This design was run with modified .lib files in place of the original ASAP7 PDK's. Gate delays, capacitances and power were changed (see the excerpt below), so these are not the results of the original ASAP7. The PDK's .lef, .gds and wire RC files are unchanged.

**config.mk**
```make
export PLATFORM = asap7
export DESIGN_NAME = clock_div_monitor
export DESIGN_NICKNAME = d
export VERILOG_FILES = /design/src/rtl/clock_div_monitor.sv
export SDC_FILE = /design/constraint.sdc
export NUM_CORES = 1
export LEC_CHECK = 0
export ABC_CLOCK_PERIOD_IN_PS = 380
export BUFFER_PORTS_ARGS = -buffer_cell BUFx3_ASAP7_75t_R
export CORE_ASPECT_RATIO = 1.25
export CORE_MARGIN = 1.2
export CORE_UTILIZATION = 58
export CORNER = WC
export CTS_CLUSTER_DIAMETER = 25
export DETAILED_ROUTE_END_ITERATION = 10
export MAX_ROUTING_LAYER = M5
export PLACE_DENSITY_LB_ADDON = 0.15
export SKIP_LAST_GASP = 1
export SYNTH_ARGS = -nofsm -noshare
export SYNTH_HDL_FRONTEND = slang
export SYNTH_SLANG_ARGS = --single-unit
export TNS_END_PERCENT = 1
export WC_NLDM_LIB_FILES = /design/modified/asap7sc7p5t_AO_RVT_SS_nldm_211120.lib /design/modified/asap7sc7p5t_INVBUF_RVT_SS_nldm_220122.lib /design/modified/asap7sc7p5t_OA_RVT_SS_nldm_211120.lib /design/modified/asap7sc7p5t_SIMPLE_RVT_SS_nldm_211120.lib /design/modified/asap7sc7p5t_SEQ_RVT_SS_nldm_220123.lib
```
**constraint.sdc**
```tcl
# times in ps, capacitances in fF
create_clock -name clock -period 380 [get_ports clock]
set_clock_uncertainty 15 [all_clocks]
set_input_delay 57 -clock clock [delete_from_list [all_inputs] [get_ports clock]]
set_output_delay 57 -clock clock [all_outputs]
set_load 0.5 [all_outputs]
```
**src/rtl/clock_div_monitor.sv**
```systemverilog
// clock_div_monitor: receive-side checker for a slow divided clock.
//   Synchronises div_clock_in into the system clock domain, emits a one-cycle
//   tick per edge, measures each half-period in system clocks and reports lock
//   once LOCK_COUNT consecutive measurements fall within EXPECTED +/- TOLERANCE.
//   Optional feature macro: CLOCK_DIV_MONITOR_ERRCNT_EN enables err_count.
// Ports:
//   clock         system clock, rising edge
//   reset         asynchronous active-high reset
//   div_clock_in  asynchronous slow clock under test
//   edge_tick     1-cycle pulse per detected edge (either polarity)
//   half_period   last measured half-period in clocks
//   period_valid  1-cycle pulse when half_period is updated
//   locked        rate verified within tolerance
//   timeout       no edge for TIMEOUT_CYCLES clocks; held until next edge
//   err_count     saturating count of rejected measurements and losses
module clock_div_monitor #(
    parameter int unsigned BIT_COUNT      = 17,
    parameter int unsigned EXPECTED       = 100001,
    parameter int unsigned TOLERANCE      = 4,
    parameter int unsigned LOCK_COUNT     = 4,
    parameter int unsigned TIMEOUT_CYCLES = 131071
) (
    input  logic                 clock,
    input  logic                 reset,
    input  logic                 div_clock_in,
    output logic                 edge_tick,
    output logic [BIT_COUNT-1:0] half_period,
    output logic                 period_valid,
    output logic                 locked,
    output logic                 timeout,
    output logic [7:0]           err_count
);

    localparam int unsigned CW     = BIT_COUNT;
    localparam int unsigned HW     = BIT_COUNT + 1;
    localparam int unsigned GW     = (LOCK_COUNT > 1) ? $clog2(LOCK_COUNT) : 1;
    localparam int unsigned LO_INT = (EXPECTED > TOLERANCE) ? (EXPECTED - TOLERANCE) : 0;
    localparam logic [HW-1:0] LO_BOUND = HW'(LO_INT);
    localparam logic [HW-1:0] HI_BOUND = HW'(EXPECTED + TOLERANCE);
    localparam logic [CW-1:0] TMO_VAL  = CW'(TIMEOUT_CYCLES);
    localparam logic [GW-1:0] GOOD_MAX = GW'(LOCK_COUNT - 1);

    typedef enum logic [1:0] {IDLE, ACQUIRE, LOCKED, LOST} state_t;

    state_t          state_q, state_d;
    logic            sync1_q, sync1_d, sync2_q, sync2_d, hist_q, hist_d;
    logic            edge_q, edge_d;
    logic [CW-1:0]   hp_cnt_q, hp_cnt_d;
    logic [CW-1:0]   half_period_q, half_period_d;
    logic [GW-1:0]   good_cnt_q, good_cnt_d;
    logic            period_valid_q, period_valid_d;
    logic            locked_q, locked_d;
    logic            timeout_q, timeout_d;
    logic            edge_c, good_c, tmo_c;

    // Synchroniser, history flop and edge detect; downstream logic acts on the
    // combinational edge so every output lands in the same cycle as edge_tick.
    always_comb begin
        sync1_d = div_clock_in;
        sync2_d = sync1_q;
        hist_d  = sync2_q;
        edge_c  = sync2_q ^ hist_q;
        edge_d  = edge_c;
    end

    // Half-period counter: restarts at 1 on an edge, saturates at all-ones.
    always_comb begin
        hp_cnt_d = hp_cnt_q;
        if (edge_c) begin
            hp_cnt_d = CW'(1);
        end else if (hp_cnt_q != '1) begin
            hp_cnt_d = hp_cnt_q + CW'(1);
        end
    end

    // Window compare widened by one bit so EXPECTED+TOLERANCE cannot wrap.
    assign good_c = ({1'b0, hp_cnt_q} >= LO_BOUND) && ({1'b0, hp_cnt_q} <= HI_BOUND);
    assign tmo_c  = !edge_c && (hp_cnt_q == TMO_VAL) && (state_q != LOST);

    // Next-state and registered-output logic.
    always_comb begin
        state_d        = state_q;
        good_cnt_d     = good_cnt_q;
        half_period_d  = half_period_q;
        period_valid_d = 1'b0;
        if (edge_c) begin
            case (state_q)
                IDLE, LOST: begin
                    // No predecessor edge, so nothing to measure yet.
                    state_d    = ACQUIRE;
                    good_cnt_d = '0;
                end
                ACQUIRE: begin
                    period_valid_d = 1'b1;
                    half_period_d  = hp_cnt_q;
                    if (!good_c) begin
                        good_cnt_d = '0;
                    end else if (good_cnt_q == GOOD_MAX) begin
                        state_d    = LOCKED;
                        good_cnt_d = '0;
                    end else begin
                        good_cnt_d = good_cnt_q + GW'(1);
                    end
                end
                LOCKED: begin
                    period_valid_d = 1'b1;
                    half_period_d  = hp_cnt_q;
                    if (!good_c) begin
                        state_d    = ACQUIRE;
                        good_cnt_d = '0;
                    end
                end
                default: begin
                    state_d    = IDLE;
                    good_cnt_d = '0;
                end
            endcase
        end else if (tmo_c) begin
            state_d    = LOST;
            good_cnt_d = '0;
        end
        locked_d  = (state_d == LOCKED);
        timeout_d = (state_d == LOST);
    end

    always_ff @(posedge clock or posedge reset) begin
        if (reset) begin
            state_q        <= IDLE;
            sync1_q        <= 1'b0;
            sync2_q        <= 1'b0;
            hist_q         <= 1'b0;
            edge_q         <= 1'b0;
            hp_cnt_q       <= '0;
            half_period_q  <= '0;
            good_cnt_q     <= '0;
            period_valid_q <= 1'b0;
            locked_q       <= 1'b0;
            timeout_q      <= 1'b0;
        end else begin
            state_q        <= state_d;
            sync1_q        <= sync1_d;
            sync2_q        <= sync2_d;
            hist_q         <= hist_d;
            edge_q         <= edge_d;
            hp_cnt_q       <= hp_cnt_d;
            half_period_q  <= half_period_d;
            good_cnt_q     <= good_cnt_d;
            period_valid_q <= period_valid_d;
            locked_q       <= locked_d;
            timeout_q      <= timeout_d;
        end
    end

    assign edge_tick    = edge_q;
    assign half_period  = half_period_q;
    assign period_valid = period_valid_q;
    assign locked       = locked_q;
    assign timeout      = timeout_q;

`ifdef CLOCK_DIV_MONITOR_ERRCNT_EN
    logic [7:0] err_cnt_q, err_cnt_d;
    logic       err_event_c;

    // Error event: a rejected measurement or entry into LOST.
    always_comb begin
        err_event_c = (edge_c && (state_q == ACQUIRE || state_q == LOCKED) && !good_c)
                      || tmo_c;
        err_cnt_d   = err_cnt_q;
        if (err_event_c && (err_cnt_q != 8'hFF)) begin
            err_cnt_d = err_cnt_q + 8'd1;
        end
    end

    always_ff @(posedge clock or posedge reset) begin
        if (reset) begin
            err_cnt_q <= 8'd0;
        end else begin
            err_cnt_q <= err_cnt_d;
        end
    end

    assign err_count = err_cnt_q;
`else
    assign err_count = 8'd0;
`endif

endmodule

```
**asap7_excerpts/config.mk**
```make
# Excerpt of asap7/config.mk
# The design's config.mk overrides what is set with ?=.
export DONT_USE_CELLS          = *x1p*_ASAP7* *xp*_ASAP7*
export DONT_USE_CELLS          += SDF* ICG*
export MIN_ROUTING_LAYER       ?= M2
export MIN_CLK_ROUTING_LAYER   ?= M4
export MAX_ROUTING_LAYER       ?= M7
```
**asap7_excerpts/tech.lef**
```lef
# Excerpt of asap7/lef/asap7_tech_1x_201209.lef
LAYER M2
  TYPE ROUTING ;
  DIRECTION HORIZONTAL ;
  WIDTH 0.018 ;
  PITCH 0.045 0.036 ;
END M2
LAYER M3
  TYPE ROUTING ;
  DIRECTION VERTICAL ;
  PITCH 0.036 ;
  WIDTH 0.018 ;
END M3
LAYER M4
  TYPE ROUTING ;
  DIRECTION HORIZONTAL ;
  PITCH 0.048 ;
  WIDTH 0.024 ;
END M4
LAYER M5
  TYPE ROUTING ;
  DIRECTION VERTICAL ;
  PITCH 0.048 ;
  WIDTH 0.024 ;
END M5
LAYER M6
  TYPE ROUTING ;
  DIRECTION HORIZONTAL ;
  PITCH 0.064 ;
  WIDTH 0.032 ;
END M6
LAYER M7
  TYPE ROUTING ;
  DIRECTION VERTICAL ;
  PITCH 0.064 ;
  WIDTH 0.032 ;
  TYPE ROUTING ;
  DIRECTION VERTICAL ;
END M7
# Excerpt of asap7/lef/asap7sc7p5t_28_R_1x_220121a.lef
SITE asap7sc7p5t
  CLASS CORE ;
  SIZE 0.054 BY 0.270 ;
END asap7sc7p5t
```
**asap7_excerpts/setRC.tcl**
```tcl
# Excerpt of asap7/setRC.tcl
# kohm/um and fF/um, for estimates until the routed wires are extracted.
set_layer_rc -layer M2 -resistance 4.62311E-02 -capacitance 1.84542E-01
set_layer_rc -layer M3 -resistance 3.63251E-02 -capacitance 1.53955E-01
set_layer_rc -layer M4 -resistance 2.03083E-02 -capacitance 1.89434E-01
set_layer_rc -layer M5 -resistance 1.93005E-02 -capacitance 1.71593E-01
set_layer_rc -layer M6 -resistance 1.18619E-02 -capacitance 1.76146E-01
set_layer_rc -layer M7 -resistance 1.25311E-02 -capacitance 1.47030E-01
set_wire_rc -signal -resistance 3.23151E-02 -capacitance 1.73323E-01
set_wire_rc -clock -resistance 5.13971E-02 -capacitance 1.44549E-01
```
**asap7_excerpts/modified/cells.lib**
```liberty
/* modified .lib (not the original values) */
/* An excerpt, not the whole library; the values are the modified ones that the flow read. Cells:
   for some kinds of gate, the type with the most total area after synthesis of the first run. Some
   cells of the worst setup path after layout of the first run are included. Delay tables are given
   for some arcs of that path, cut to the rows and columns near its slews and loads. Of an arc's
   conditions, only those that set its delay on the path are kept. Further tables are examples, with
   their first few index points only. All files have the units and conditions of the first.
   Everything else is left out. */
/* /design/modified/asap7sc7p5t_AO_RVT_SS_nldm_211120.lib (modified) */
library (asap7sc7p5t_AO_RVT_SS_nldm_211120) {
  delay_model : table_lookup;
  capacitive_load_unit (1,ff);
  leakage_power_unit : "1pW";
  time_unit : "1ps";
  voltage_unit : "1V";
  nom_voltage : 0.63;
  lu_table_template (delay_template_7x7_x1) {
    variable_1 : input_net_transition;
    variable_2 : total_output_net_capacitance;
  }
  cell (AO21x1_ASAP7_75t_R) {
    area : 0.08748;
    leakage_power () {
      value : 2042.33;
    }
    pin (Y) {
      direction : output;
      function : "(A1 * A2) + (B)";
      timing () {
        related_pin : "A1";
        timing_sense : positive_unate;
        timing_type : combinational;
        cell_rise (delay_template_7x7_x1) {
          index_1 ("5, 10, 20");
          index_2 ("0.72, 1.44");
          values ( \
            "22.568, 27.3703", \
            "23.7228, 28.528", \
            "25.9565, 30.7303" \
          );
        }
      }
    }
    pin (A1) {
      direction : input;
      capacitance : 0.535086;
    }
    pin (A2) {
      direction : input;
      capacitance : 0.549382;
    }
    pin (B) {
      direction : input;
      capacitance : 0.550307;
    }
  }
}
/* /design/modified/asap7sc7p5t_INVBUF_RVT_SS_nldm_220122.lib (modified) */
library (asap7sc7p5t_INVBUF_RVT_SS_nldm_211120) {
  lu_table_template (delay_template_7x7_x1) {
    variable_1 : input_net_transition;
    variable_2 : total_output_net_capacitance;
  }
  cell (BUFx2_ASAP7_75t_R) {
    area : 0.0729;
    leakage_power () {
      value : 2489.39;
    }
    pin (Y) {
      direction : output;
      function : "A";
      timing () {
        related_pin : "A";
        timing_sense : positive_unate;
        timing_type : combinational;
        cell_rise (delay_template_7x7_x1) {
          index_1 ("5, 10");
          index_2 ("1.44, 2.88");
          values ( \
            "20.0138, 24.3579", \
            "21.5694, 25.933" \
          );
        }
      }
    }
    pin (A) {
      direction : input;
      capacitance : 0.673645;
    }
  }
  cell (INVx1_ASAP7_75t_R) {
    area : 0.04374;
    leakage_power () {
      value : 1032.45;
    }
    pin (Y) {
      direction : output;
      function : "!A";
      timing () {
        related_pin : "A";
        timing_sense : negative_unate;
        timing_type : combinational;
        cell_rise (delay_template_7x7_x1) {
          index_1 ("5, 10, 20");
          index_2 ("0.72, 1.44, 2.88");
          values ( \
            "8.74371, 12.8685, 21.0133", \
            "10.3008, 14.4541, 22.6082", \
            "13.3848, 17.6253, 25.7977" \
          );
        }
      }
    }
    pin (A) {
      direction : input;
      capacitance : 0.700307;
    }
  }
}
/* /design/modified/asap7sc7p5t_OA_RVT_SS_nldm_211120.lib (modified) */
library (asap7sc7p5t_OA_RVT_SS_nldm_211120) {
  lu_table_template (delay_template_7x7_x1) {
    variable_1 : input_net_transition;
    variable_2 : total_output_net_capacitance;
  }
  power_lut_template (power_template_7x7_x1) {
    variable_1 : input_transition_time;
    variable_2 : total_output_net_capacitance;
  }
  cell (OA21x2_ASAP7_75t_R) {
    area : 0.10206;
    leakage_power () {
      value : 2894.99;
    }
    pin (Y) {
      direction : output;
      function : "(A1 * B) + (A2 * B)";
      timing () {
        related_pin : "A2";
        timing_sense : positive_unate;
        timing_type : combinational;
        cell_rise (delay_template_7x7_x1) {
          index_1 ("40, 80, 160");
          index_2 ("1.44, 2.88");
          values ( \
            "28.9285, 32.9904", \
            "35.8625, 39.9971", \
            "45.4661, 49.6602" \
          );
        }
      }
      timing () {
        related_pin : "B";
        timing_sense : positive_unate;
        timing_type : combinational;
        when : "(A1 * !A2)";
        cell_rise (delay_template_7x7_x1) {
          index_1 ("10, 20");
          index_2 ("1.44, 2.88");
          values ( \
            "23.2421, 27.3479", \
            "25.019, 29.1326" \
          );
        }
      }
      internal_power () {
        related_pin : "B";
        when : "(!A1 * A2)";
        rise_power (power_template_7x7_x1) {
          index_1 ("5, 10");
          index_2 ("1.44, 2.88, 5.76");
          values ( \
            "0.144537, 0.150886, 0.156802", \
            "0.142514, 0.14864, 0.154658" \
          );
        }
      }
    }
    pin (A1) {
      direction : input;
      capacitance : 0.507875;
    }
    pin (A2) {
      direction : input;
      capacitance : 0.537495;
    }
    pin (B) {
      direction : input;
      capacitance : 0.526292;
    }
  }
  cell (OAI21x1_ASAP7_75t_R) {
    area : 0.11664;
    pin (Y) {
      direction : output;
      function : "(!A1 * !A2) + (!B)";
      timing () {
        related_pin : "A1";
        timing_sense : negative_unate;
        timing_type : combinational;
        cell_rise (delay_template_7x7_x1) {
          index_1 ("40, 80");
          index_2 ("2.88, 5.76, 11.52");
          values ( \
            "28.1312, 41.2207, 67.1801", \
            "36.5234, 50.6926, 76.4074" \
          );
        }
      }
    }
    pin (A1) {
      direction : input;
      capacitance : 1.01796;
    }
    pin (A2) {
      direction : input;
      capacitance : 0.865623;
    }
    pin (B) {
      direction : input;
      capacitance : 1.15588;
    }
  }
}
/* /design/modified/asap7sc7p5t_SIMPLE_RVT_SS_nldm_211120.lib (modified) */
library (asap7sc7p5t_SIMPLE_RVT_SS_nldm_211120) {
  lu_table_template (delay_template_7x7_x1) {
    variable_1 : input_net_transition;
    variable_2 : total_output_net_capacitance;
  }
  power_lut_template (power_template_7x7_x1) {
    variable_1 : input_transition_time;
    variable_2 : total_output_net_capacitance;
  }
  cell (AND2x2_ASAP7_75t_R) {
    area : 0.08748;
    leakage_power () {
      value : 2213.29;
    }
    pin (Y) {
      direction : output;
      function : "(A * B)";
      timing () {
        related_pin : "A";
        timing_sense : positive_unate;
        timing_type : combinational;
        cell_rise (delay_template_7x7_x1) {
          index_1 ("5, 10");
          index_2 ("1.44, 2.88, 5.76");
          values ( \
            "22.9486, 27.55, 35.6546", \
            "24.105, 28.7042, 36.8144" \
          );
        }
      }
    }
    pin (A) {
      direction : input;
      capacitance : 0.398271;
    }
    pin (B) {
      direction : input;
      capacitance : 0.436445;
    }
  }
  cell (NAND2x1_ASAP7_75t_R) {
    area : 0.08748;
    leakage_power () {
      value : 775.124;
    }
    pin (Y) {
      direction : output;
      function : "(!A) + (!B)";
      timing () {
        related_pin : "A";
        timing_sense : negative_unate;
        timing_type : combinational;
        cell_rise (delay_template_7x7_x1) {
          index_1 ("5, 10");
          index_2 ("0.72, 1.44");
          values ( \
            "13.5866, 17.8947", \
            "15.079, 19.4241" \
          );
        }
      }
      internal_power () {
        related_pin : "B";
        rise_power (power_template_7x7_x1) {
          index_1 ("5, 10");
          index_2 ("0.72, 1.44");
          values ( \
            "0.195091, 0.201193", \
            "0.187079, 0.194719" \
          );
        }
      }
    }
    pin (A) {
      direction : input;
      capacitance : 0.952646;
    }
    pin (B) {
      direction : input;
      capacitance : 0.952177;
    }
  }
  cell (NOR2x1_ASAP7_75t_R) {
    area : 0.08748;
    leakage_power () {
      value : 1974.69;
    }
    pin (Y) {
      direction : output;
      function : "(!A * !B)";
      timing () {
        related_pin : "A";
        timing_sense : negative_unate;
        timing_type : combinational;
        cell_rise (delay_template_7x7_x1) {
          index_1 ("5, 10");
          index_2 ("0.72, 1.44");
          values ( \
            "6.97235, 9.2974", \
            "7.7884, 10.1307" \
          );
        }
      }
    }
    pin (A) {
      direction : input;
      capacitance : 0.940205;
    }
    pin (B) {
      direction : input;
      capacitance : 0.955654;
    }
  }
  cell (OR3x1_ASAP7_75t_R) {
    area : 0.08748;
    leakage_power () {
      value : 1598.31;
    }
    pin (Y) {
      direction : output;
      function : "(A) + (B) + (C)";
    }
    pin (A) {
      direction : input;
      capacitance : 0.483278;
    }
    pin (B) {
      direction : input;
      capacitance : 0.449595;
    }
    pin (C) {
      direction : input;
      capacitance : 0.450053;
    }
  }
  cell (OR4x1_ASAP7_75t_R) {
    area : 0.10206;
    pin (Y) {
      direction : output;
      function : "(A) + (B) + (C) + (D)";
      timing () {
        related_pin : "C";
        timing_sense : positive_unate;
        timing_type : combinational;
        cell_fall (delay_template_7x7_x1) {
          index_1 ("20, 40, 80");
          index_2 ("5.76, 11.52");
          values ( \
            "53.2597, 70.4282", \
            "55.2598, 72.4147", \
            "59.142, 76.3321" \
          );
        }
      }
    }
    pin (A) {
      direction : input;
      capacitance : 0.487509;
    }
    pin (B) {
      direction : input;
      capacitance : 0.448694;
    }
    pin (C) {
      direction : input;
      capacitance : 0.445151;
    }
    pin (D) {
      direction : input;
      capacitance : 0.461952;
    }
  }
  cell (OR5x1_ASAP7_75t_R) {
    area : 0.11664;
    pin (Y) {
      direction : output;
      function : "(A) + (B) + (C) + (D) + (E)";
      timing () {
        related_pin : "C";
        timing_sense : positive_unate;
        timing_type : combinational;
        cell_fall (delay_template_7x7_x1) {
          index_1 ("20, 40, 80, 160");
          index_2 ("1.44, 2.88");
          values ( \
            "44.7728, 51.2522", \
            "46.7479, 53.2321", \
            "50.5462, 57.019", \
            "56.0659, 62.8488" \
          );
        }
      }
    }
    pin (A) {
      direction : input;
      capacitance : 0.425091;
    }
    pin (B) {
      direction : input;
      capacitance : 0.38257;
    }
    pin (C) {
      direction : input;
      capacitance : 0.381211;
    }
    pin (D) {
      direction : input;
      capacitance : 0.382337;
    }
    pin (E) {
      direction : input;
      capacitance : 0.41507;
    }
  }
  cell (TIEHIx1_ASAP7_75t_R) {
    area : 0.04374;
    leakage_power () {
      value : 1.41065;
    }
    pin (H) {
      direction : output;
      function : "1";
    }
  }
  cell (XOR2x2_ASAP7_75t_R) {
    area : 0.16038;
    leakage_power () {
      value : 4015.67;
    }
    pin (Y) {
      direction : output;
      function : "(A * !B) + (!A * B)";
      timing () {
        related_pin : "A";
        timing_sense : positive_unate;
        timing_type : combinational;
        when : "!B";
        cell_rise (delay_template_7x7_x1) {
          index_1 ("5, 10, 20");
          index_2 ("1.44, 2.88");
          values ( \
            "16.5223, 19.5761", \
            "17.2508, 20.2982", \
            "18.5058, 21.5531" \
          );
        }
      }
    }
    pin (A) {
      direction : input;
      capacitance : 0.813365;
    }
    pin (B) {
      direction : input;
      capacitance : 0.86511;
    }
  }
}
/* /design/modified/asap7sc7p5t_SEQ_RVT_SS_nldm_220123.lib (modified) */
library (asap7sc7p5t_SEQ_RVT_SS_nldm_220123) {
  lu_table_template (delay_template_7x7) {
    variable_1 : input_net_transition;
    variable_2 : total_output_net_capacitance;
  }
  power_lut_template (passive_power_template_7x1) {
    variable_1 : input_transition_time;
  }
  cell (DFFASRHQNx1_ASAP7_75t_R) {
    area : 0.37908;
    leakage_power () {
      value : 3403.73;
    }
    pin (QN) {
      direction : output;
      function : "IQN";
      timing () {
        related_pin : "CLK";
        timing_sense : non_unate;
        timing_type : rising_edge;
        cell_fall (delay_template_7x7) {
          index_1 ("40, 80, 160");
          index_2 ("2.88, 5.76");
          values ( \
            "83.7698, 98.5522", \
            "91.728, 106.525", \
            "103.003, 117.803" \
          );
        }
      }
    }
    pin (CLK) {
      direction : input;
      capacitance : 0.451341;
      internal_power () {
        when : "(!D * !RESETN * !SETN * !QN)";
        rise_power (passive_power_template_7x1) {
          index_1 ("5, 10");
          values ( \
            "0.435149, 0.431927" \
          );
        }
      }
    }
    pin (D) {
      direction : input;
      capacitance : 0.548923;
    }
    pin (RESETN) {
      direction : input;
      capacitance : 0.732186;
    }
    pin (SETN) {
      direction : input;
      capacitance : 1.06747;
    }
    ff (IQN,IQNN) {
      clear : "!SETN";
      clocked_on : "CLK";
      next_state : "!D";
      preset : "!RESETN";
    }
  }
}
```
(results with the modified .lib)
Word level (Yosys, flattened, before mapping)
Cells that the tools add are included.

Bitwise operators: 1. Magnitude comparators: 2. Muxes and demuxes: 16. Add/subtract/negate cells: 2. Equal/unequal tests: 10. Reductions and logical operators: 11.

Operators by type and width (number): $mux W17 (2); $mux W2 (10); $add A17 B1 Y17 const B (1); $eq A17 B17 Y1 const B (1); $ge A17 B17 Y1 const B (1); $le A17 B17 Y1 const B (1); $ne A17 B17 Y1 const B (1); $pmux W2 S3 (2); $eq A2 B2 Y1 const B (5); $reduce_and A2 Y1 (2); $reduce_bool A2 Y1 (2); $reduce_or A2 Y1 (2); $logic_and A1 B1 Y1 (3); $ne A3 B3 Y1 const B (1); $add A2 B1 Y2 const B (1); $eq A2 B1 Y1 const B (1); $logic_not A2 Y1 (1); $mux W1 (2); $ne A2 B2 Y1 const B (1); $logic_not A1 Y1 (1); $xor A1 B1 Y1 (1).

Bits of input ports: 3. Flip-flop bits (word level): 45. Word-level logic and storage cells: 53.

Depth between registers and ports, before layout
Gate-level depths: netlist of the first run.

Depth after elaboration: 7. Depth in mapped cells: 7. Gate-level depth less buffers: 6.

Worst setup path before layout of the first run
OpenSTA, ideal clock, no wires.

Kind: register to register. From: register hp_cnt_q[2]. To: register hp_cnt_q[5]. Cell stages (with the launch flop): 8. Arrival time: 277.8 ps. Setup time: 24.6 ps. Clock period less this slack: 317.4 ps. Setup slack: 62.6 ps. Path through: DFFASRHQNx1 -> OR3x1 -> BUFx6f -> OR4x1 -> BUFx6f -> OAI21x1 -> OR3x1 -> AND3x2.

Longest elaborated chain between the ends: 3. Elaborated cells between the ends (all ways): 5. Classes of those cells: add/sub: 1; eq/ne: 1; mux: 2; reduce/logical: 1.

Ends and longest elaborated chain: start, declared (RTL line 48) `logic [CW-1:0] hp_cnt_q, hp_cnt_d;`; start signal, assigned (RTL line 145) `hp_cnt_q <= hp_cnt_d;`; $add A17 B1 Y17 (RTL line 72) `hp_cnt_d = hp_cnt_q + CW'(1);`; $mux W17 (RTL line 71) `end else if (hp_cnt_q != '1) begin`; $mux W17 (RTL line 69) `if (edge_c) begin`.

Several ways; a longest one is shown, not always the timed one. The select of a mux whose other input is x is not followed. A chain may end at the register's enable or synchronous reset.

Final worst setup path of the first run
From: register hp_cnt_q[5]. To: register hp_cnt_q[4].

Longest elaborated chain between the ends: 2.

Ends and longest elaborated chain (RTL line): $ne A17 B17 Y1 (71); $reduce_bool A2 Y1 (no source line).

No other way between the ends.

Cells and area after synthesis of the first run, for the excerpt's cell types
Instances and area: DFFASRHQNx1 (number 45, area of all instances 17.059 um2); OA21x2 (number 26, area of all instances 2.654 um2); NAND2x1 (number 19, area of all instances 1.662 um2); INVx1 (number 37, area of all instances 1.618 um2); BUFx2 (number 13, area of all instances 0.948 um2); NOR2x1 (number 10, area of all instances 0.875 um2); OR3x1 (number 10, area of all instances 0.875 um2); AND2x2 (number 8, area of all instances 0.700 um2); XOR2x2 (number 4, area of all instances 0.642 um2); OAI21x1 (number 4, area of all instances 0.467 um2); AO21x1 (number 5, area of all instances 0.437 um2); OR4x1 (number 4, area of all instances 0.408 um2); OR5x1 (number 1, area of all instances 0.117 um2); TIEHIx1 (number 1, area of all instances 0.044 um2); other types (16) (number 34, area of all instances 4.345 um2); all cells (number 221, area of all instances 32.849 um2).

Cell delays on the worst setup path of the routed design of the first run
With extracted wires. A load is pins plus wire; the timer also models wire resistance, so a delay can differ from the table's value at that load.

Kind: register to register. Launch clock arrival: 69.2 ps.

Arc by arc: DFFASRHQNx1 (pins CLK to QN, edge in and out rise to fall, wire delay to the input 0.0 ps, input slew 50.9 ps, output load 4.48 fF, cell delay 93.9 ps, arrival at the output 163.1 ps); OR5x1 (pins C to Y, edge in and out fall to fall, wire delay to the input 0.3 ps, input slew 56.8 ps, output load 2.29 fF, cell delay 52.0 ps, arrival at the output 215.4 ps); OR4x1 (pins C to Y, edge in and out fall to fall, wire delay to the input 0.3 ps, input slew 25.7 ps, output load 7.79 fF, cell delay 59.2 ps, arrival at the output 274.9 ps); OAI21x1 (pins A1 to Y, edge in and out fall to rise, wire delay to the input 0.9 ps, input slew 56.3 ps, output load 5.37 fF, cell delay 42.9 ps, arrival at the output 318.7 ps); OA21x2 (pins A2 to Y, edge in and out rise to rise, wire delay to the input 0.9 ps, input slew 66.7 ps, output load 0.63 fF, cell delay 31.2 ps, arrival at the output 350.8 ps); OA21x2 (pins B to Y, edge in and out rise to rise, wire delay to the input 0.1 ps, input slew 10.6 ps, output load 0.60 fF, cell delay 21.0 ps, arrival at the output 371.8 ps).

Arrival time: 371.9 ps. Data required time: 412.2 ps. Setup slack: 40.3 ps.

(results with the modified .lib)
==> results.md, run 1 <==
- Ys async rst share: 100%
- Adder-cell share of the synthesized area: 0%
- Critical path class: reg2reg
- Final GP Congestion: approximately 0.54
- Resized cells post-CTS: 0
- Final Cycle Share: between 80% and 90%
- Worst R2R Setup Slack: 40 ps
- Vias/cell: about 5.7
- Simple-gate share of the synthesized area: 20.2%
- Crit-path max FO: 10
- Synth cell types: 30
- DRC errors left: 0
- Fin cells: 354
- Hold path cells: 3
- Ys Warns: 1
- Hold Crit Class: in2reg
- PD cells: 7840 nW/um^2
- Post-CTS Setup Bufs: 0
- Crit Reg-Reg Endpoint: hp_cnt_q[4]
- Compound-gate portion of the synthesized area: around 15%
- CTS Hold Buffers Added: 2
- Max cap viols: 0
- Xor-xnor portion of the synthesized cell area: 3.42%
- Proportion of layout cells with a drive suffix above 1: 32.0%
- Synthesized cell area: 32.8 sq um
- FF-to-FF Start: hp_cnt_q[5]
- Die width: between 9 and 10 um
- Min cycle time layout: 340 ps
- Core box area: 53.8 sq um
- CP Launch Type: flip-flop
- Finish-stage setup viols: 0
- Diode count: 0
- DR pass1 iterations: 2
- WHS: 11.8 ps
- Worst setup EP type: flip-flop
- RSZ-0062 raised after global routing: false
- Via count: 2030
- Syn avg cell area: roughly 0.15 sq um
- Nets: 296
- Fin. max-slew vios: 0
- Inst Count DP: 344
- Dpl hpwl: 385 um
- Ys flop type: DFFASRHQNx1
- Setup TNS: 0 ps
- Total length of routed M3 wires: 263 um
- Worst Hold Path EP: sync1_q
- Routed wl M4: approximately 31 um
- Buffers on Ports: 23
- Worst slew pin tran: 266 ps
- Fmax: 2940 MHz
- Largest family of logic cells by synthesized area: simple AND/OR/NAND/NOR gates
- CTS tree: built
- Starting DRC count in detailed routing: 7
- Count of state elements after synthesis: 45
- Post-synthesis sequential area ratio: 51.9%
- Worst skew pair latency: 70 ps
- Avg WL per Cell: around 1.4 um
- Die area: approximately 99 sq um
- Antenna viol nets, final: 0
- GRT Total Usage: 8.66%
- Initial core utilization: 61.1%
- Worst EP required: 412 ps
- Root Buffer: BUFx2
- M2 WL: 187 um
- Area grow syn2layout: 17.6%
- First-pass GRT wire length: 858 um
- Ports: 32
- TritonCTS Sinks: 45
- Congestion Overflow GR: 0
- Worst EP arrival: approximately 370 ps
- # rows: 30
- Max clock buf depth: 2
- Hold_sp: div_clock_in
- Max-Slew Margin vs Limit: 17.0%
- Mapped Cells: about 220
- Chip height: 10.8 um
- Outcome: finished, final reports clean
- R2R cell count: 5
- Final wirelength: slightly above 500 um
- Final hold vios: 0
- Vias in the first global route: between 1500 and 2000
- Largest net degree at the start of global routing: 46
- Peak VDD IR: 0.00177 V
- P_leak: around 400 nW
- H-tree Lvls: 2
- Final core occ: around 70%
- Register clock-pin slew on the reported worst setup and hold paths: a little over 50 ps
- Total CTS buffers: 5
## cell usage in the layout, fill, tap and decap left out, types with 4 or more instances in the layout
cell type,instances
DFFASRHQNx1,45
TIEHIx1,45
INVx1,36
OA21x2,26
BUFx3,25
NAND2x1,19
BUFx2,12
NOR2x1,10
OR3x1,10
AND2x2,8
TIELOx1,8
AND3x1,5
AO21x1,5
OR4x1,4
OAI21x1,4
XOR2x2,4
## worst max path at each step
stage / start / endpoint / depth (start not counted)
6_report: hp_cnt_q[5] / hp_cnt_q[4] / 5
5_1_grt: hist_d / good_cnt_q[1] / 6
4_1_cts: hist_d / good_cnt_q[1] / 6
3_5_place_dp: hist_d / good_cnt_q[1] / 6
3_3_place_gp: hist_d / good_cnt_q[1] / 6
2_1_floorplan: hp_cnt_q[2] / hp_cnt_q[5] / 7
## routing by layer
metal | up-vias | global-route usage (%) | share of wire (%)
M3 | 99 | 14.7 | 52
M4 | 25 | 1.53 | 6.1
M7 | - | - | 0
M2 | 1119 | 13.2 | 37
M1 | 787 | - | -
M6 | 0 | - | 0
M5 | 0 | 2.76 | 4.7
## Yosys cell counts, types with 4 or more instances
cell type    instances  area (sq um)
NOR2x1              10         0.875
AND3x1               5         0.437
INVx1               37          1.62
AO21x1               5         0.437
XOR2x2               4         0.642
NAND2x1             19          1.66
DFFASRHQNx1         45          17.1
BUFx2               13         0.948
OA21x2              26          2.65
OR3x1               10         0.875
OR4x1                4         0.408
OAI21x1              4         0.467
AND2x2               8         0.700
## report_power, final
group,internal (mW),leakage (nW),switching [mW]
Clock,0.0264,11.0,0.0343
Sequential,0.180,81.7,0.00352
Combinational,0.0333,308,0.0252
Total,0.239,400,0.0630
## critical path: stages, from the launching register on
cell and delay, ps:
DFFASRHQNx1 94, OR5x1 52, OR4x1 59, OAI21x1 43, OA21x2 31, OA21x2 21
## sequential cells by signal, indices dropped and copies added (netlist names)
name,count
half_period,17
hp_cnt_q,17
good_cnt_q,2
state_q,2
edge_tick,1
hist_d,1
hist_q,1
locked,1
period_valid,1
sync1_q,1
timeout,1
## area by class of cell
class                           count  area, sq um
Clock inverter                      1       0.0583
Sequential cell                    45         17.1
Multi-Input combinational cell    120         12.7
Tie cell                           53         2.32
Inverter                           38         1.74
Timing Repair Buffer               30         2.52
Fill cell                         313         15.2
Tap cell                           60         1.75
Clock buffer                        7        0.539
## cells by family (layout without fill, tap and decap cells)
family	count (synthesis)	count (layout)
AO/OA/AOI/OAI	44	44
other	2	53
XOR/XNOR	7	7
flip-flops	45	45
AND/OR/NAND/NOR	69	69
buffers and inverters	54	76
## stage by stage
step,power [mW],instance area (sq um),setup slack [ps]
finish,0.303,38.6,40.3
global placement,0.247,37.9,55.9
floorplan,0.228,35.1,62.6
CTS,0.304,38.6,43.2
global route,0.310,38.6,34.2
detailed placement,0.247,37.9,49.1
(Power assumes the default switching activity.)
==> run 2, diff against run 1 <==
==> constraint.sdc (replaced) <==
# times in ps, capacitances in fF
create_clock -name clock -period 380 [get_ports clock]
set_clock_uncertainty 15 [all_clocks]
set_input_delay 114 -clock clock [delete_from_list [all_inputs] [get_ports clock]]
set_output_delay 114 -clock clock [all_outputs]
set_load 0.5 [all_outputs]
(results with the modified .lib)
==> results.md, run 2 (synthesis gave the netlist of run 1 again) <==
- Clk pwr share: 20.0% (about the same)
- Setup TNS: 0 ps (unchanged)
- First-pass GRT wire length: 870 um (was 858 um)
- Worst skew pair latency: 70 ps (about the same)
- Final Cycle Share: 89.3% (was 89.4%)
- Min cycle time layout: 339 ps (was 340 ps)
- Routed wl M4: 39 um (was 31 um)
- Worst Slack Setup Final: 40.6 ps (was 40.3 ps)
- Fin. max-slew vios: 0 (unchanged)
- Total length of routed M3 wires: 256 um (was 263 um)
- Combinational power share: 19.5% (was 19.4%)
- Register clock-pin slew on the reported worst setup and hold paths: 50 ps (was 51 ps)
- Fmax: 2950 MHz (was 2940 MHz)
- DRC errors left: 0 (unchanged)
- Dpl hpwl: 383 um (was 385 um)
- Ports: 32 (unchanged)
- Final GP Congestion: 0.538 (was 0.536)
- Antenna viol nets, final: 0 (unchanged)
- Switch Pwr: 0.0637 mW (was 0.0630 mW)
- Max-Slew Margin vs Limit: 48.0% (was 17.0%)
- Final hold vios: 0 (unchanged)
- Final wirelength: 514 um (was 506 um)
- Dpl ws: 49.2 ps (was 49.1 ps)
- Sequential share of power: 60.5% (about the same)
- WHS: 24.1 ps (was 11.8 ps)
- Layout Cell Area excl Fill: 38.6 sq um (unchanged)
- Crit-path max FO: 10 (unchanged)
- PD cells: 7830 nW/um^2 (was 7840 nW/um^2)
- Internal power: 0.239 mW (about the same)
- Chip height: 10.8 um (unchanged)
- CP bufs+invs: 0 (unchanged)
- CTS Hold Buffers Added: 0 (was 2)
- Largest net degree at the start of global routing: 46 (unchanged)
- DR pass1 iterations: 3 (was 2)
- Worst R2R Setup Slack: 41 ps (was 40 ps)
- Worst path max stage delay: 95 ps (was 94 ps)
- Worst EP arrival: 373 ps (was 372 ps)
- H-tree Lvls: 2 (unchanged)
- Worst slew pin tran: 166 ps (was 266 ps)
- Initial core utilization: 61.1% (unchanged)
- Peak VDD IR: 0.00190 V (was 0.00177 V)
- Area grow syn2layout: 17.6% (unchanged)
- Diode count: 0 (unchanged)
- # rows: 30 (unchanged)
- Vias/cell: 5.68 (was 5.73)
- Placed instance area: 38.0 sq um (was 37.9 sq um)
- RSZ-0062 raised after global routing: false (unchanged)
- TritonCTS Sinks: 45 (unchanged)
- Root Buffer: BUFx2 (unchanged)
- Post-CTS Setup Bufs: 0 (unchanged)
- Worst setup EP type: flip-flop (unchanged)
- Worst EP required: 413 ps (was 412 ps)
- Avg WL per Cell: 1.46 um (was 1.43 um)
- CP max stage cell: DFFASRHQNx1 (unchanged)
- Die area: 98.7 sq um (unchanged)
- Via count: 2006 (was 2030)
- Buffers on Ports: 23 (unchanged)
- Outcome: finished, final reports clean (unchanged)
- Die width: 9.13 um (unchanged)
- Max clock buf depth: 2 (unchanged)
- Max cap viols: 0 (unchanged)
- Congestion Overflow GR: 0 (unchanged)
- Most frequent cells in the layout: DFFASRHQNx1, TIEHIx1, INVx1 (unchanged)
- Critical path's top delay family: simple AND/OR/NAND/NOR gates (unchanged)
- CTS tree: built (unchanged)
- M2 WL: 193 um (was 187 um)
- Worst path cell trace: OR5x1, OR4x1, OAI21x1, OR3x1, AND3x2 (was OR5x1, OR4x1, OAI21x1, OA21x2, OA21x2)
- CP Launch Type: flip-flop (unchanged)
- Proportion of layout cells with a drive suffix above 1: 31.7% (was 32.0%)
- Critical path class: reg2reg (unchanged)
- Vias in the first global route: 1915 (was 1957)
- Starting DRC count in detailed routing: 39 (was 7)
- Resized cells post-CTS: 0 (unchanged)
- Finish-stage setup viols: 0 (unchanged)
- Nets: 295 (was 296)
- Net Sw Frac: 21.0% (was 20.8%)
- Core box area: 53.8 sq um (unchanged)
- GRT Total Usage: 8.92% (was 8.66%)
- Total CTS buffers: 5 (unchanged)
- Hold Crit Class: in2reg (unchanged)
- P_leak: 401 nW (was 400 nW)
## run 2: cell count changes in the layout (fill, tap and decap cells not counted), sizes merged
cell	delta
BUF	-1
## run 2: power by group through the flow
stage	Sequential [mW]	Combinational (mW)	Clock, mW
floorplan	0.190	0.0385	0
global placement	0.188	0.0588	0
detailed placement	0.188	0.0592	0
CTS	0.183	0.0594	0.0612
global route	0.184	0.0625	0.0645
finish	0.183	0.0590	0.0604
## run 2: area by class of cell
cell class                 count  area, sq um
clock buffer                   7        0.525
clock inverter                 1       0.0729
fill                         294         15.2
inverter                      38         1.74
multi-input combinational    120         12.7
sequential                    45         17.1
tap                           60         1.75
tie                           53         2.32
timing repair buffer          29         2.52
## run 2: worst paths after layout
kind	start	endpoint	cells after the start
setup / recovery	hp_cnt_q[5]	hp_cnt_q[6]	5
hold / removal	div_clock_in	sync1_q	1
setup reg to reg	hp_cnt_q[5]	hp_cnt_q[6]	5
hold reg to reg	sync1_q	hist_d	1
max in group asynchronous	reset	state_q[1]	3
min in group asynchronous	reset	half_period[10]	3
## run 2: through the flow
stage	power [mW]	utilization (%)	std cells
6_report	0.303	71.8	353
5_1_grt	0.311	71.8	353
4_1_cts	0.304	71.8	353
3_5_place_dp	0.248	70.7	345
3_3_place_gp	0.247	70.7	345
2_1_floorplan	0.228	-	272
## run 2: per-layer routing
metal	vias to the layer above	part of all wire [%]	track usage, %
M1	785	-	-
M2	1086	38	14.7
M3	112	50	14.0
M4	23	7.6	1.77
M5	0	4.7	2.90
M6	0	0	-
M7	-	0	-
==> run 3, diff against run 2 <==
--- a/config.mk
+++ b/config.mk
@@ -7,7 +7,7 @@
 export LEC_CHECK = 0
 export ABC_CLOCK_PERIOD_IN_PS = 380
 export BUFFER_PORTS_ARGS = -buffer_cell BUFx3_ASAP7_75t_R
-export CORE_ASPECT_RATIO = 1.25
+export CORE_ASPECT_RATIO = 1.75
 export CORE_MARGIN = 1.2
 export CORE_UTILIZATION = 58
 export CORNER = WC
(results with the modified .lib)
==> results.md, run 3 (synthesis gave the netlist of run 1 again) <==
- Fin. max-slew vios: 0 (unchanged)
- CP Launch Type: flip-flop (unchanged)
- Worst skew pair latency: 69 ps (was 70 ps)
- Final wirelength: 526 um (was 514 um)
- Area grow syn2layout: 18.8% (was 17.6%)
- Initial core utilization: 60.2% (was 61.1%)
- Final Cycle Share: 89.6% (was 89.3%)
- Final core occ: 71.5% (was 71.8%)
- H-tree Lvls: 2 (unchanged)
- Total CTS buffers: 5 (unchanged)
- Buffers on Ports: 23 (unchanged)
- M4 usage: 1.94% (was 1.77%)
- Antenna viol nets, final: 0 (unchanged)
- Crit-path max FO: 16 (was 10)
- Worst EP arrival: 373 ps (about the same)
- Inst Count DP: 358 (was 345)
- Max clock buf depth: 2 (unchanged)
- Final GP Congestion: 0.525 (was 0.538)
- Total design power: 0.303 mW (about the same)
- Largest net degree at the start of global routing: 46 (unchanged)
- Diode count: 0 (unchanged)
- Dpl hpwl: 398 um (was 383 um)
- Min cycle time layout: 341 ps (was 339 ps)
- Worst R2R Setup Slack: 39 ps (was 41 ps)
- TritonCTS Sinks: 45 (unchanged)
- RSZ-0062 raised after global routing: false (unchanged)
- Most frequent cells in the layout: DFFASRHQNx1, TIEHIx1, INVx1 (unchanged)
- WHS: 24.4 ps (was 24.1 ps)
- Peak VDD IR: 0.00443 V (was 0.00190 V)
- Worst slew pin tran: 170 ps (was 166 ps)
- Register clock-pin slew on the reported worst setup and hold paths: 50 ps (about the same)
- CTS Hold Buffers Added: 0 (unchanged)
- Post-CTS Setup Bufs: 0 (unchanged)
- CTS tree: built (unchanged)
- P_leak: 403 nW (was 401 nW)
- Vias in the first global route: 1972 (was 1915)
- # rows: 36 (was 30)
- Final hold vios: 0 (unchanged)
- Fill count: 315 (was 294)
- DRC errors left: 0 (unchanged)
- Fin cells: 366 (was 353)
- Proportion of layout cells with a drive suffix above 1: 32.0% (was 31.7%)
- Finish-stage setup viols: 0 (unchanged)
- Hold path cells: 1 (unchanged)
- Nets: 296 (was 295)
- First-pass GRT wire length: 903 um (was 870 um)
- Chip height: 12.4 um (was 10.8 um)
- Vias/cell: 5.63 (was 5.68)
- Resized cells post-CTS: 0 (unchanged)
- Setup TNS: 0 ps (unchanged)
- Critical path class: reg2reg (unchanged)
- GRT Total Usage: 8.99% (was 8.92%)
- Fmax: 2940 MHz (was 2950 MHz)
- Worst EP required: 412 ps (was 413 ps)
- R2R cell count: 6 (was 5)
- Outcome: finished, final reports clean (unchanged)
- Hold Crit Class: in2reg (unchanged)
- Via count: 2059 (was 2006)
- Ports: 32 (unchanged)
- Die area: 99.9 sq um (was 98.7 sq um)
- Max cap viols: 0 (unchanged)
- Core box area: 54.6 sq um (was 53.8 sq um)
- Starting DRC count in detailed routing: 28 (was 39)
- Root Buffer: BUFx2 (unchanged)
- GRT M3 Usage: 15.7% (was 14.0%)
- M2 Track Usage GR: 13.5% (was 14.7%)
- GRT Max-Usage Layer: M3 (was M2)
- PD cells: 7750 nW/um^2 (was 7830 nW/um^2)
- DR pass1 iterations: 2 (was 3)
- Max-Slew Margin vs Limit: 47.0% (was 48.0%)
- Congestion Overflow GR: 0 (unchanged)
- Avg WL per Cell: 1.44 um (was 1.46 um)
- Worst setup EP type: flip-flop (unchanged)
- Die width: 8.09 um (was 9.13 um)
-- run 3: cell types whose count changed in the layout (fill, tap and decap cells not counted), sizes merged --
cell,before,now
BUF,36,37
-- run 3: metal layers --
layer / wire [um] / vias up
M4: 39 / 29
M5: 22 / 0
M2: 163 / 1132
M7: 0 / -
M3: 301 / 111
M1: - / 787
M6: 0 / 0
-- run 3: worst max-delay path: stages, from the launching register on --
cell,delay (ps)
DFFASRHQNx1,73
XNOR2x2,46
INVx5,25
AND4x1,40
AND5x2,53
AO21x1,33
AO21x2,30
-- run 3: worst paths after layout --
check,from,endpoint
worst min-delay path,div_clock_in,sync1_q
max in group asynchronous,reset,locked
worst max register to register,hist_d,good_cnt_q[1]
worst max-delay path,hist_d,good_cnt_q[1]
min in group asynchronous,reset,half_period[12]
worst min register to register,sync1_q,hist_d
-- run 3: final cells by class --
type | instances | area, sq um | area share (%)
Sequential cell | 45 | 17.1 | 43.7
Multi-Input combinational cell | 120 | 12.7 | 32.4
Timing Repair Buffer | 30 | 2.57 | 6.57
Tie cell | 53 | 2.32 | 5.94
Tap cell | 72 | 2.10 | 5.38
Inverter | 38 | 1.74 | 4.45
Clock buffer | 7 | 0.525 | 1.34
Clock inverter | 1 | 0.0729 | 0.187
-- run 3: where the power goes --
part	switching [mW]	internal, mW
logic	0.0246	0.0330
registers	0.00411	0.180
clock network	0.0355	0.0255
total	0.0642	0.238
-- run 3: stage by stage --
step	setup slack, ps	cell area, sq um
after floorplan	62.6	35.1
after global placement	55.4	38.4
after detailed placement	50.4	38.4
after CTS	42.1	39.0
after global routing	31.0	39.0
final	39.4	39.0
